<file path="src/rtl/sram_arb_pkg.sv">
// Shared constants for the SRAM port arbiter.
//   ARB_RR / ARB_FIXED : arbitration mode selectors (ArbMode parameter)
//   AW_DEFAULT / DW_DEFAULT : default SRAM address / word widths
//   TAG_A / TAG_B      : owner tag carried alongside an in-flight read; also
//                        the bit index of each port in the 2-bit req/gnt vectors
package sram_arb_pkg;

    localparam int ARB_RR     = 0;
    localparam int ARB_FIXED  = 1;

    localparam int AW_DEFAULT = 12;
    localparam int DW_DEFAULT = 144;

    localparam logic TAG_A = 1'b0;
    localparam logic TAG_B = 1'b1;

endpackage

</file>
<file path="src/rtl/rr_arbiter2.sv">
// Two-input arbiter with a last-grant pointer.
//   clk_i   : clock
//   rst_i   : asynchronous active-high reset
//   req_i   : requests, bit TAG_A = port A, bit TAG_B = port B
//   mode_i  : 0 = round-robin, 1 = fixed priority (port A wins)
//   gnt_o   : combinational grant, at most one bit set, never without req
module rr_arbiter2
    import sram_arb_pkg::*;
(
    input  logic       clk_i,
    input  logic       rst_i,
    input  logic [1:0] req_i,
    input  logic       mode_i,
    output logic [1:0] gnt_o
);

    // 1 = port B received the most recent accepted grant.
    logic last_b_q;
    logic last_b_d;

    always_comb begin
        gnt_o = 2'b00;
        unique case (req_i)
            2'b01:   gnt_o = 2'b01;
            2'b10:   gnt_o = 2'b10;
            // Tie: fixed mode always favours A; round-robin favours the
            // port that did not win last time.
            2'b11:   gnt_o = (mode_i || last_b_q) ? 2'b01 : 2'b10;
            default: gnt_o = 2'b00;
        endcase
    end

    // A request is held until granted, so any grant is an accepted grant.
    always_comb begin
        last_b_d = last_b_q;
        if (|gnt_o) begin
            last_b_d = gnt_o[TAG_B];
        end
    end

    always_ff @(posedge clk_i or posedge rst_i) begin
        if (rst_i) begin
            last_b_q <= 1'b1;
        end else begin
            last_b_q <= last_b_d;
        end
    end

endmodule

</file>
<file path="src/rtl/sram_port_arbiter.sv">
// Two-port arbiter and sequencer for a single-port synchronous SRAM with
// active-low controls and a one-cycle registered read.
//   clk_i, rst_i                 : clock, asynchronous active-high reset
//   req_x_i / we_x_i             : request (held until granted) and write flag
//   addr_x_i / wdata_x_i         : access address and write data
//   gnt_x_o                      : combinational grant
//   rvalid_x_o / rdata_x_o       : one-cycle read-data strobe and data
//   mem_a_o / mem_d_o            : registered SRAM address / write data
//   mem_cen_o/mem_wen_o/mem_oen_o: registered SRAM controls, active low
//   mem_q_i                      : SRAM read data
module sram_port_arbiter
    import sram_arb_pkg::*;
#(
    parameter int AddressWidth = AW_DEFAULT,
    parameter int DataWidth    = DW_DEFAULT,
    parameter int ArbMode      = ARB_RR
) (
    input  logic                    clk_i,
    input  logic                    rst_i,
    input  logic                    req_a_i,
    input  logic                    we_a_i,
    input  logic [AddressWidth-1:0] addr_a_i,
    input  logic [DataWidth-1:0]    wdata_a_i,
    input  logic                    req_b_i,
    input  logic                    we_b_i,
    input  logic [AddressWidth-1:0] addr_b_i,
    input  logic [DataWidth-1:0]    wdata_b_i,
    output logic                    gnt_a_o,
    output logic                    gnt_b_o,
    output logic                    rvalid_a_o,
    output logic [DataWidth-1:0]    rdata_a_o,
    output logic                    rvalid_b_o,
    output logic [DataWidth-1:0]    rdata_b_o,
    output logic [AddressWidth-1:0] mem_a_o,
    output logic [DataWidth-1:0]    mem_d_o,
    output logic                    mem_cen_o,
    output logic                    mem_wen_o,
    output logic                    mem_oen_o,
    input  logic [DataWidth-1:0]    mem_q_i
);

    logic [1:0] gnt;

    rr_arbiter2 u_arb (
        .clk_i  (clk_i),
        .rst_i  (rst_i),
        .req_i  ({req_b_i, req_a_i}),
        .mode_i (ArbMode == ARB_FIXED),
        .gnt_o  (gnt)
    );

    assign gnt_a_o = gnt[TAG_A];
    assign gnt_b_o = gnt[TAG_B];

    // Command of the granted port.
    logic                    issue;
    logic                    cmd_tag;
    logic                    cmd_we;
    logic [AddressWidth-1:0] cmd_addr;
    logic [DataWidth-1:0]    cmd_wdata;

    assign issue     = |gnt;
    assign cmd_tag   = gnt[TAG_B] ? TAG_B : TAG_A;
    assign cmd_we    = gnt[TAG_B] ? we_b_i    : we_a_i;
    assign cmd_addr  = gnt[TAG_B] ? addr_b_i  : addr_a_i;
    assign cmd_wdata = gnt[TAG_B] ? wdata_b_i : wdata_a_i;

    // SRAM pin registers.
    logic                    mem_cen_q, mem_cen_d;
    logic                    mem_wen_q, mem_wen_d;
    logic                    mem_oen_q;
    logic [AddressWidth-1:0] mem_a_q, mem_a_d;
    logic [DataWidth-1:0]    mem_d_q, mem_d_d;

    // Read owner-tag pipeline: stage 1 marks a read presented to the SRAM,
    // stage 2 lines up with the SRAM's registered output.
    logic rd_vld_q, rd_vld_d;
    logic rd_tag_q, rd_tag_d;
    logic rvalid_a_q, rvalid_a_d;
    logic rvalid_b_q, rvalid_b_d;

    always_comb begin
        mem_cen_d  = ~issue;
        mem_wen_d  = ~(issue & cmd_we);
        mem_a_d    = issue ? cmd_addr : mem_a_q;
        // Write data is only meaningful on writes; hold it otherwise so the
        // data bus does not toggle on reads.
        mem_d_d    = (issue & cmd_we) ? cmd_wdata : mem_d_q;
        rd_vld_d   = issue & ~cmd_we;
        rd_tag_d   = cmd_tag;
        rvalid_a_d = rd_vld_q & (rd_tag_q == TAG_A);
        rvalid_b_d = rd_vld_q & (rd_tag_q == TAG_B);
    end

    always_ff @(posedge clk_i or posedge rst_i) begin
        if (rst_i) begin
            mem_cen_q  <= 1'b1;
            mem_wen_q  <= 1'b1;
            mem_oen_q  <= 1'b1;
            mem_a_q    <= '0;
            mem_d_q    <= '0;
            rd_vld_q   <= 1'b0;
            rd_tag_q   <= TAG_A;
            rvalid_a_q <= 1'b0;
            rvalid_b_q <= 1'b0;
        end else begin
            mem_cen_q  <= mem_cen_d;
            mem_wen_q  <= mem_wen_d;
            // Output enable is released once after reset and then stays on.
            mem_oen_q  <= 1'b0;
            mem_a_q    <= mem_a_d;
            mem_d_q    <= mem_d_d;
            rd_vld_q   <= rd_vld_d;
            rd_tag_q   <= rd_tag_d;
            rvalid_a_q <= rvalid_a_d;
            rvalid_b_q <= rvalid_b_d;
        end
    end

    assign mem_cen_o  = mem_cen_q;
    assign mem_wen_o  = mem_wen_q;
    assign mem_oen_o  = mem_oen_q;
    assign mem_a_o    = mem_a_q;
    assign mem_d_o    = mem_d_q;
    assign rvalid_a_o = rvalid_a_q;
    assign rvalid_b_o = rvalid_b_q;
    assign rdata_a_o  = mem_q_i;
    assign rdata_b_o  = mem_q_i;

endmodule

</file>
<file path="config.mk">
export PLATFORM = asap7
export DESIGN_NAME = sram_port_arbiter
export DESIGN_NICKNAME = d
export VERILOG_FILES = /design/src/rtl/sram_arb_pkg.sv /design/src/rtl/rr_arbiter2.sv /design/src/rtl/sram_port_arbiter.sv
export SDC_FILE = /design/constraint.sdc
export NUM_CORES = 1
export LEC_CHECK = 0
export ABC_AREA = 1
export BUFFER_PORTS_ARGS = -buffer_cell BUFx2_ASAP7_75t_R
export CORE_AREA = 1 1 30.3 30.5
export CORNER = BC
export CTS_CLUSTER_SIZE = 25
export DETAILED_ROUTE_END_ITERATION = 8
export DIE_AREA = 0 0 31.3 31.5
export GPL_ROUTABILITY_DRIVEN = 0
export SLEW_MARGIN = 25
export SYNTH_ARGS = -nofsm -noshare
export SYNTH_HDL_FRONTEND = slang
export SYNTH_SLANG_ARGS = --single-unit
</file>
<file path="constraint.sdc">
# times in ps, capacitances in fF
create_clock -name clk_i -period 445 [get_ports clk_i]
set_clock_uncertainty 20 [all_clocks]
set_input_delay 44.5 -clock clk_i [delete_from_list [all_inputs] [get_ports clk_i]]
set_output_delay 44.5 -clock clk_i [all_outputs]
set_load 2 [all_outputs]
</file>
==> qor.yml, run 1 <==
outcome:
  status: "finished, violations left"
  violations: "negative hold slack"
yosys:
  ys_seq_elements: 164
  synth_top_area_share_pct: 34.3
  yosysMostFrequentCell: "NAND2x1"
  synth_area_leaders: "DFFASRHQNx1 34%, NAND2x1 21%, OAI21x1 19%"
  ys_warn_count: 1
  postSynthAreaPerCell_um2: 0.111
  synth_flop_cell: "DFFASRHQNx1"
  netlist_area_um2: 181
  synthArstFlopShare_pct: 100
  synth.distinct_cells: 18
  seq_area_frac_synth_pct: 34.3
  yosysTopAreaCell: "DFFASRHQNx1"
  synth_cells: 1634
  synth_common_cells: "436 x NAND2x1, 353 x BUFx2, 324 x INVx1"
hold_path:
  min_path_type: "input port to flop"
  min_from: "wdata_a_i[133]"
  worstHoldPathCells: 7
  whs_endpoint: "mem_d_o[133]"
flow_run:
  cap_violations: 0
critical_path:
  worstPathArrival_ps: 354
  worstReg2RegEnd: "mem_d_o[49]"
  cp-end-kind: "flop"
  r2r-start: "u_arb.last_b_q"
  cp.required_ps: 481
  start_kind: "flop"
  reg2reg_setup_slack_ps: 127
  ff2ff_path_depth: 11
  crit_path_start: "u_arb.last_b_q"
  crit_type: "flop to flop"
  path_max_fanout: 42
power_and_ir_drop:
  p_leak_nw: 149
  p_per_area_nw_per_um2: 7970
  ir_worst_vdd_mv: 4.43
detailed_routing:
  viasPerCell: 5.63
  initialDrtViolationCount: 213
  num_vias: 17700
  first_pass_iters: 4
  ant_nets: 0
  wirelength_mm: 6.03
  wl_per_cell_um: 1.92
  drcViolationCount: 0
clock_tree:
  cts_root_buffer: "BUFx8"
  clock-sinks: 164
  cts_max_level: 4
  numCtsBuffers: 17
  tritoncts: "done"
  clockBufferDepth: 2
  clk_pin_slew_ps: 16
  clk_latency_ps: 66
  post-cts-setup-buffers: 0
final_layout:
  diodes: 0
  fill_cells: 3765
  drive_gt1_share_pct: 51.1
  area_growth_pct: 55.9
  layout.nets: 3326
  final_util_pct: 33.1
  stdcell_count: 3148
  stdcell_area_um2: 283
placed_design:
  placed_area_um2: 208
  io_buffers: 480
  post-place-cells: 2216
  dp_hpwl_mm: 4.18
global_routing:
  grt_max_degree: 67
  grt_use_m3_pct: 12.2
  top_usage_layer: "M2"
  overflow: 0
  grt_pass1_wl_mm: 8.19
  track_usage_pct: 6.84
  use_m2_pct: 13.7
  grt_pass1_vias: 15000
  m4_usage_pct: 4.01
floorplanning:
  ios: 913
  die_x_um: 31.3
  die_area_um2: 986
  rows: 108
  initial_core_util_pct: 21.2
  core_area_um2: 853
  die_height_um: 31.5
timing:
  fin_setup_tns_ps: 0
  period_share_pct: 71.4
  fin_crit_ps: 318
  whs_ps: -0.261
  setup_violations: 0
  max_freq_ghz: 3.15
  rsz0062_at_grt: "false"
  hold_viol: 1
  tightest_slew_ps: 151
  slew_headroom_pct: 52.8
  drv_slew: 0
## layout by cell type, fill, tap and decap left out, drive strengths merged
cell type  instances
BUF             1441
NAND2            437
INV              332
OAI21            301
DFFASRHQN        164
TIEHI            164
AND2              12
AOI22             12
CKINVDC            5
NOR2               3
AOI21              2
OA21               2
AO21               1
TIELO              1
## worst max-delay path by stage
stage / to / depth (start not counted)
2_1_floorplan: mem_cen_o / 1
6_report: mem_d_o[49] / 11
3_5_place_dp: mem_d_o[19] / 9
3_3_place_gp: mem_d_o[125] / 9
5_1_grt: mem_d_o[56] / 11
4_1_cts: mem_d_o[44] / 10
## state kept, by name, indices dropped and copies added, names as in the netlist
signal          flops
rd_vld_q            1
mem_oen_o           1
mem_wen_o           1
rd_tag_q            1
rvalid_b_o          1
mem_a_o            12
mem_cen_o           1
rvalid_a_o          1
mem_d_o           144
u_arb.last_b_q      1
## timing repair
action / CTS / global route
gates resized for setup: 0 / 0
hold buffers: 452 / 445
hold endpoints to repair: 206 / 150
setup endpoints to repair: 0 / 0
## worst max-delay path: stages, from the launching register on
cell,delay (ps)
DFFASRHQNx1,46
OAI21x1,21
BUFx6f,26
BUFx6f,28
BUFx6f,30
NAND2x1,15
OAI21x1,8
BUFx2,17
NAND2x1,6
BUFx2,18
NAND2x1,7
BUFx2,14
## layout make-up
cell class                      count  area (um2)  area share (%)
Tap cell                          271        7.90            2.80
Timing Repair Buffer             1421         106            37.4
Clock inverter                     12        2.32           0.820
Inverter                          325        14.3            5.05
Multi-Input combinational cell    770        77.0            27.3
Sequential cell                   164        62.2            22.0
Tie cell                          165        7.22            2.55
Clock buffer                       20        5.95            2.10
## kinds of logic after synthesis
family / after synthesis / synth area share (%)
and+or+nand+nor: 452 / 21.9
other: 2 / 0.0483
buffers and inverters: 698 / 23.2
AOI/OAI and AO/OA: 318 / 20.6
DFF: 164 / 34.3
## metrics by stage
stage	setup slack (ps)	power (mW)
floorplan	163	1.15
detailed placement	123	1.30
CTS	151	2.13
finish	127	2.25
global placement	119	1.30
global route	118	2.34
## where the power goes
part	switching (mW)	leakage [nW]	internal (mW)
Combinational	0.511	124	0.458
Clock	0.286	7.00	0.420
Sequential	0.0267	18.4	0.551
## layer usage
metal	up-vias	routed length, um
M7	-	1
M4	561	835
M5	248	414
M2	8921	1930
M6	12	183
M3	1137	2660
M1	6838	-
(Power assumes the default switching activity.)
==> run 2, diff against run 1 <==
--- a/config.mk
+++ b/config.mk
@@ -7,11 +7,11 @@
 export LEC_CHECK = 0
 export ABC_AREA = 1
 export BUFFER_PORTS_ARGS = -buffer_cell BUFx2_ASAP7_75t_R
-export CORE_AREA = 1 1 30.3 30.5
+export CORE_AREA = 1 1 30.6 30.8
 export CORNER = BC
 export CTS_CLUSTER_SIZE = 25
 export DETAILED_ROUTE_END_ITERATION = 8
-export DIE_AREA = 0 0 31.3 31.5
+export DIE_AREA = 0 0 31.6 31.8
 export GPL_ROUTABILITY_DRIVEN = 0
 export SLEW_MARGIN = 25
 export SYNTH_ARGS = -nofsm -noshare
==> constraint.sdc (replaced) <==
# times in ps, capacitances in fF
create_clock -name clk_i -period 300 [get_ports clk_i]
set_clock_uncertainty 20 [all_clocks]
set_input_delay 30 -clock clk_i [delete_from_list [all_inputs] [get_ports clk_i]]
set_output_delay 30 -clock clk_i [all_outputs]
set_load 2 [all_outputs]
==> qor.yml, run 2 (synthesized netlist as in run 1, its figures left out) <==
critical_path:
  path_max_fanout: 15
  slowest_stage: "DFFASRHQNx1"
  r2r-start: "u_arb.last_b_q"
  cp-end-kind: "flop"
  cpPeakStageDelay_ps: 47
  ff2ff_path_depth: 12
  worstReg2RegEnd: "mem_d_o[37]"
  path_buf_inv: 7
  cp_top_family: "buffers and inverters"
  cp_cell_sequence: "OAI21x1 > BUFx6f > BUFx6f > BUFx6f > NAND2x1 > BUFx2 > OAI21x1 > BUFx2 > NAND2x1 > BUFx2 > NAND2x1 > BUFx2"
  crit_type: "flop to flop"
  reg2reg_setup_slack_ps: 26
  start_kind: "flop"
  critPathMostFrequentCell: "BUFx2"
  worstPathArrival_ps: 303
  cp.required_ps: 329
placed_design:
  dp_hpwl_mm: 4.23
  place_ws_ps: 55.5
  io_buffers: 480
  placed_area_um2: 210
power_and_ir_drop:
  p_seq_share_pct: 25.5
  comb_power_share_pct: 44.4
  ir_worst_vdd_mv: 7.10
  swShare_pct: 36.4
  p_clk_share_pct: 30.1
  total_power_mw: 3.37
  p_sw_mw: 1.22
  p_per_area_nw_per_um2: 11700
  internal_power_mw: 2.14
  p_leak_nw: 153
floorplanning:
  ios: 913
  initial_core_util_pct: 20.7
  die_area_um2: 1000
  rows: 110
  die_height_um: 31.8
  core_area_um2: 877
  die_x_um: 31.6
hold_path:
  min_path_type: "input port to flop"
  whs_endpoint: "mem_d_o[47]"
  min_from: "wdata_a_i[47]"
  worstHoldPathCells: 7
timing:
  setup_violations: 0
  hold_viol: 0
  rsz0062_at_grt: "false"
  fin_setup_tns_ps: 0
  max_freq_ghz: 3.65
  drv_slew: 0
  period_share_pct: 91.3
  fin_crit_ps: 274
  slew_headroom_pct: 71.9
  fin_ws_ps: 26.0
  tightest_slew_ps: 89.8
global_routing:
  grt_pass1_vias: 15200
  grt_use_m3_pct: 12.5
  grt_pass1_wl_mm: 8.31
  overflow: 0
  m4_usage_pct: 3.33
  grt_max_degree: 43
  top_usage_layer: "M2"
  use_m2_pct: 13.5
  track_usage_pct: 6.83
detailed_routing:
  num_vias: 18100
  first_pass_iters: 4
  wirelength_mm: 6.23
  initialDrtViolationCount: 142
  wl_per_cell_um: 1.92
  drcViolationCount: 0
  ant_nets: 0
  viasPerCell: 5.58
clock_tree:
  cts_root_buffer: "BUFx8"
  clockBufferDepth: 2
  cts_hold_buffers: 460
  post-cts-setup-buffers: 0
  cts_max_level: 4
  clock-sinks: 164
  numCtsBuffers: 17
  cts-resized-gates: 0
  clk_pin_slew_ps: 11
  tritoncts: "done"
  clk_latency_ps: 64
final_layout:
  drive_gt1_share_pct: 52.6
  fill_cells: 3957
  final_util_pct: 32.8
  stdcell_area_um2: 288
  multi_input_area_um2: 77.0
  diodes: 0
  area_growth_pct: 58.9
  seq_area_um2: 62.2
  layout_commonest_cell: "BUFx2"
  final_cell_mix: "1450 x BUFx2, 436 x NAND2x1, 323 x INVx1"
  layout.nets: 3414
  largest_reg_flops: 144
flow_run:
  cap_violations: 0
outcome:
  status: "complete, no violations"
run 2: changes by cell type in the layout (fill, tap and decap cells not counted), moves of 3 or more:
cell | previous run | this run
BUFx2 | 1377 | 1450
BUFx3 | 27 | 42
BUFx6f | 14 | 18
INVx4 | 0 | 4
BUFx16f | 19 | 16
run 2: power by group through the flow:
stage | clock, mW | sequential, mW | combinational, mW
4_1_cts | 1.05 | 0.858 | 1.27
2_1_floorplan | 0 | 0.870 | 0.840
3_5_place_dp | 0 | 0.871 | 1.07
3_3_place_gp | 0 | 0.870 | 1.07
6_report | 1.01 | 0.858 | 1.49
5_1_grt | 1.07 | 0.864 | 1.57
run 2: area by class of cell:
type / count / area share (%)
Clock buffer: 21 / 2.09
Clock inverter: 11 / 0.446
Inverter: 325 / 4.95
Multi-Input combinational cell: 770 / 26.8
Sequential cell: 164 / 21.6
Tap cell: 276 / 2.79
Tie cell: 165 / 2.51
Timing Repair Buffer: 1509 / 38.9
run 2: layer usage:
metal	wire length [um]	part of all wire [%]
M2	2000	32
M3	2840	45
M4	709	11
M5	476	7.6
M6	209	3.4
M7	3	0.048
run 2: how the worst max path moves through the flow:
stage,start,end,slack [ps],cells after the start
after global placement,req_a_i,mem_d_o[34],57,10
final,u_arb.last_b_q,mem_d_o[37],26,12
after global routing,u_arb.last_b_q,mem_d_o[37],15,12
after CTS,u_arb.last_b_q,mem_d_o[116],38,10
after floorplan,rst_i,mem_cen_o,33,1
after detailed placement,req_a_i,mem_d_o[34],55,10
run 2: through the flow:
step / hold WS (ps) / cells
3_5_place_dp: 17.2 / 2240
4_1_cts: -40.2 / 2732
2_1_floorplan: 10.6 / 1797
3_3_place_gp: 17.1 / 2240
6_report: 0.528 / 3241
5_1_grt: 1.37 / 3241
run 2: worst reg2reg max path, delay by kind of cell, from the launching register on:
kind                   cells  stage delay, ps
AOI/OAI and AO/OA          2              27
buffers and inverters      7             141
DFF                        1              47
and+or+nand+nor            3              24
==> run 3, diff against run 2 <==
--- a/config.mk
+++ b/config.mk
@@ -16,4 +16,6 @@
 export SLEW_MARGIN = 25
 export SYNTH_ARGS = -nofsm -noshare
 export SYNTH_HDL_FRONTEND = slang
+export SYNTH_HIERARCHICAL = 1
+export SYNTH_MINIMUM_KEEP_SIZE = 0
 export SYNTH_SLANG_ARGS = --single-unit
==> qor.yml, run 3 <==
final_layout:
  final_cell_mix: "1479 x BUFx2, 457 x NAND2x1, 311 x INVx1"
  layout.nets: 3433
  diodes: 0
  stdcell_count: 3260
  largest_reg_flops: 144
  drive_gt1_share_pct: 52.8
  final_util_pct: 33.2
  layout_commonest_cell: "BUFx2"
  area_growth_pct: 61.2
detailed_routing:
  drcViolationCount: 0
  wirelength_mm: 6.35
  ant_nets: 0
  num_vias: 18200
  wl_per_cell_um: 1.95
  first_pass_iters: 4
  viasPerCell: 5.59
  initialDrtViolationCount: 240
flow_run:
  cap_violations: 0
timing:
  setup_violations: 0
  whs_ps: -27.6
  fin_ws_ps: 6.60
  fin_crit_ps: 293
  hold_viol: 10
  slew_headroom_pct: 45.6
  period_share_pct: 97.8
  tightest_slew_ps: 174
  rsz0062_at_grt: "true"
  max_freq_ghz: 3.41
  drv_slew: 0
power_and_ir_drop:
  swShare_pct: 38.1
  internal_power_mw: 2.16
  p_seq_share_pct: 25.9
  total_power_mw: 3.49
  p_sw_mw: 1.33
  p_clk_share_pct: 29.1
  p_leak_nw: 158
  p_per_area_nw_per_um2: 12000
  ir_worst_vdd_mv: 6.30
  comb_power_share_pct: 45.0
yosys:
  synth.distinct_cells: 17
  synth_common_cells: "460 x NAND2x1, 361 x BUFx2, 312 x INVx1"
  yosysMostFrequentCell: "NAND2x1"
  netlist_area_um2: 180
  yosysTopAreaCell: "DFFASRHQNx1"
  synth_top_area_share_pct: 34.5
  ys_seq_elements: 164
  seq_area_frac_synth_pct: 34.5
  synth_area_leaders: "DFFASRHQNx1 34%, NAND2x1 22%, OAI21x1 19%"
  postSynthAreaPerCell_um2: 0.111
  ys_warn_count: 33
  synth_flop_cell: "DFFASRHQNx1"
  synth_cells: 1627
  synthArstFlopShare_pct: 100
global_routing:
  overflow: 0
  grt_pass1_wl_mm: 8.26
  grt_max_degree: 49
  track_usage_pct: 6.76
  grt_pass1_vias: 14900
floorplanning:
  initial_core_util_pct: 20.6
  die_x_um: 31.6
  ios: 913
  die_area_um2: 1000
  die_height_um: 31.8
  rows: 110
  core_area_um2: 877
clock_tree:
  cts_root_buffer: "BUFx8"
  clk_latency_ps: 63
  clock-sinks: 164
  cts_max_level: 4
  tritoncts: "done"
  clk_pin_slew_ps: 12
  clockBufferDepth: 2
  numCtsBuffers: 17
critical_path:
  path_max_fanout: 48
  cp.required_ps: 341
  cp-end-kind: "flop"
  start_kind: "flop"
  crit_type: "flop to flop"
  worstPathArrival_ps: 334
placed_design:
  dp_hpwl_mm: 4.33
  post-place-cells: 2229
  io_buffers: 480
  place_ws_ps: 38.9
outcome:
  violations: "negative hold slack"
  status: "finished, violations left"
hold_path:
  min_path_type: "input port to flop"
[run 3: cell types whose count changed after synthesis]
| cell | delta |
|---|---|
| OA21x2 | -1 |
| TIEHIx1 | +1 |
| AOI21x1 | +1 |
| BUFx4f | -3 |
| INVx2 | +3 |
| OAI21x1 | -13 |
| AND2x2 | -11 |
| BUFx3 | -7 |
| INVx1 | -12 |
| AO21x1 | -1 |
| NAND2x1 | +24 |
| BUFx2 | +8 |
| NOR2x1 | +4 |
[run 3: routing by layer]
metal / GRT usage (%) / wire length, um
M5: 2.38 / 415
M4: 4.16 / 850
M7: 0 / 1
M6: 2.08 / 180
M3: 12.0 / 2830
M2: 13.7 / 2070
[run 3: final cells by class]
cell class / instances / area, um2
Multi-Input combinational cell: 773 / 77.2
Clock buffer: 18 / 5.38
Tie cell: 167 / 7.30
Inverter: 316 / 13.9
Sequential cell: 164 / 62.2
Timing Repair Buffer: 1532 / 114
Tap cell: 276 / 8.05
Fill cell: 3909 / 586
Clock inverter: 14 / 3.09
[run 3: through the flow]
step                hold WS (ps)  cell area, um2  TNS (ps)
floorplan                  -5.84             188         0
global placement            16.6             209         0
detailed placement          17.2             209         0
CTS                        -56.9             251         0
global route               -31.6             291     -10.5
finish                     -27.6             291         0
[run 3: worst paths after layout]
kind / from / end / cells after the start / slack [ps]
max in group asynchronous: rst_i / rd_tag_q / 8 / 140
setup / recovery: u_arb/last_b_q / mem_d_o[137] / 10 / 7
hold reg to reg: rd_tag_q / rvalid_b_o / 1 / 15
hold / removal: wdata_a_i[139] / mem_d_o[139] / 5 / -28
min in group asynchronous: rst_i / u_arb/last_b_q / 8 / 21
setup reg to reg: u_arb/last_b_q / mem_d_o[137] / 10 / 7
[run 3: timing repair]
action | in CTS | in global routing
gates resized for setup | 0 | 6
setup buffers | 1 | 0
hold endpoints to repair | 196 | 118
setup endpoints to repair | 1 | 9
hold buffers | 453 | 545
pin swaps | 1 | 3
[run 3: cells by family (layout without fill, tap and decap cells)]
family | Yosys count | count (layout) | synth area share [%]
AOI/OAI and AO/OA | 304 | 304 | 19.8
and+or+nand+nor | 469 | 469 | 22.8
other | 3 | 167 | 0.0727
DFF | 164 | 164 | 34.5
buffers and inverters | 687 | 1880 | 22.9
[run 3: critical path, stage by stage, from the launching register on]
cell and delay [ps]:
DFFASRHQNx1 48, AOI21x1 17, NOR2x2 12, BUFx4f 21, BUFx6f 20, NAND2x1 32, BUFx2 19, OAI21x1 8
BUFx2 20, NAND2x1 11, NAND2x1 8
[run 3: power by group through the flow]
stage               clock (mW)  combinational (mW)  sequential (mW)
global route              1.06                1.65            0.910
detailed placement           0                1.16            0.919
CTS                       1.04                1.35            0.904
finish                    1.02                1.57            0.904
global placement             0                1.15            0.917
floorplan                    0               0.887            0.917
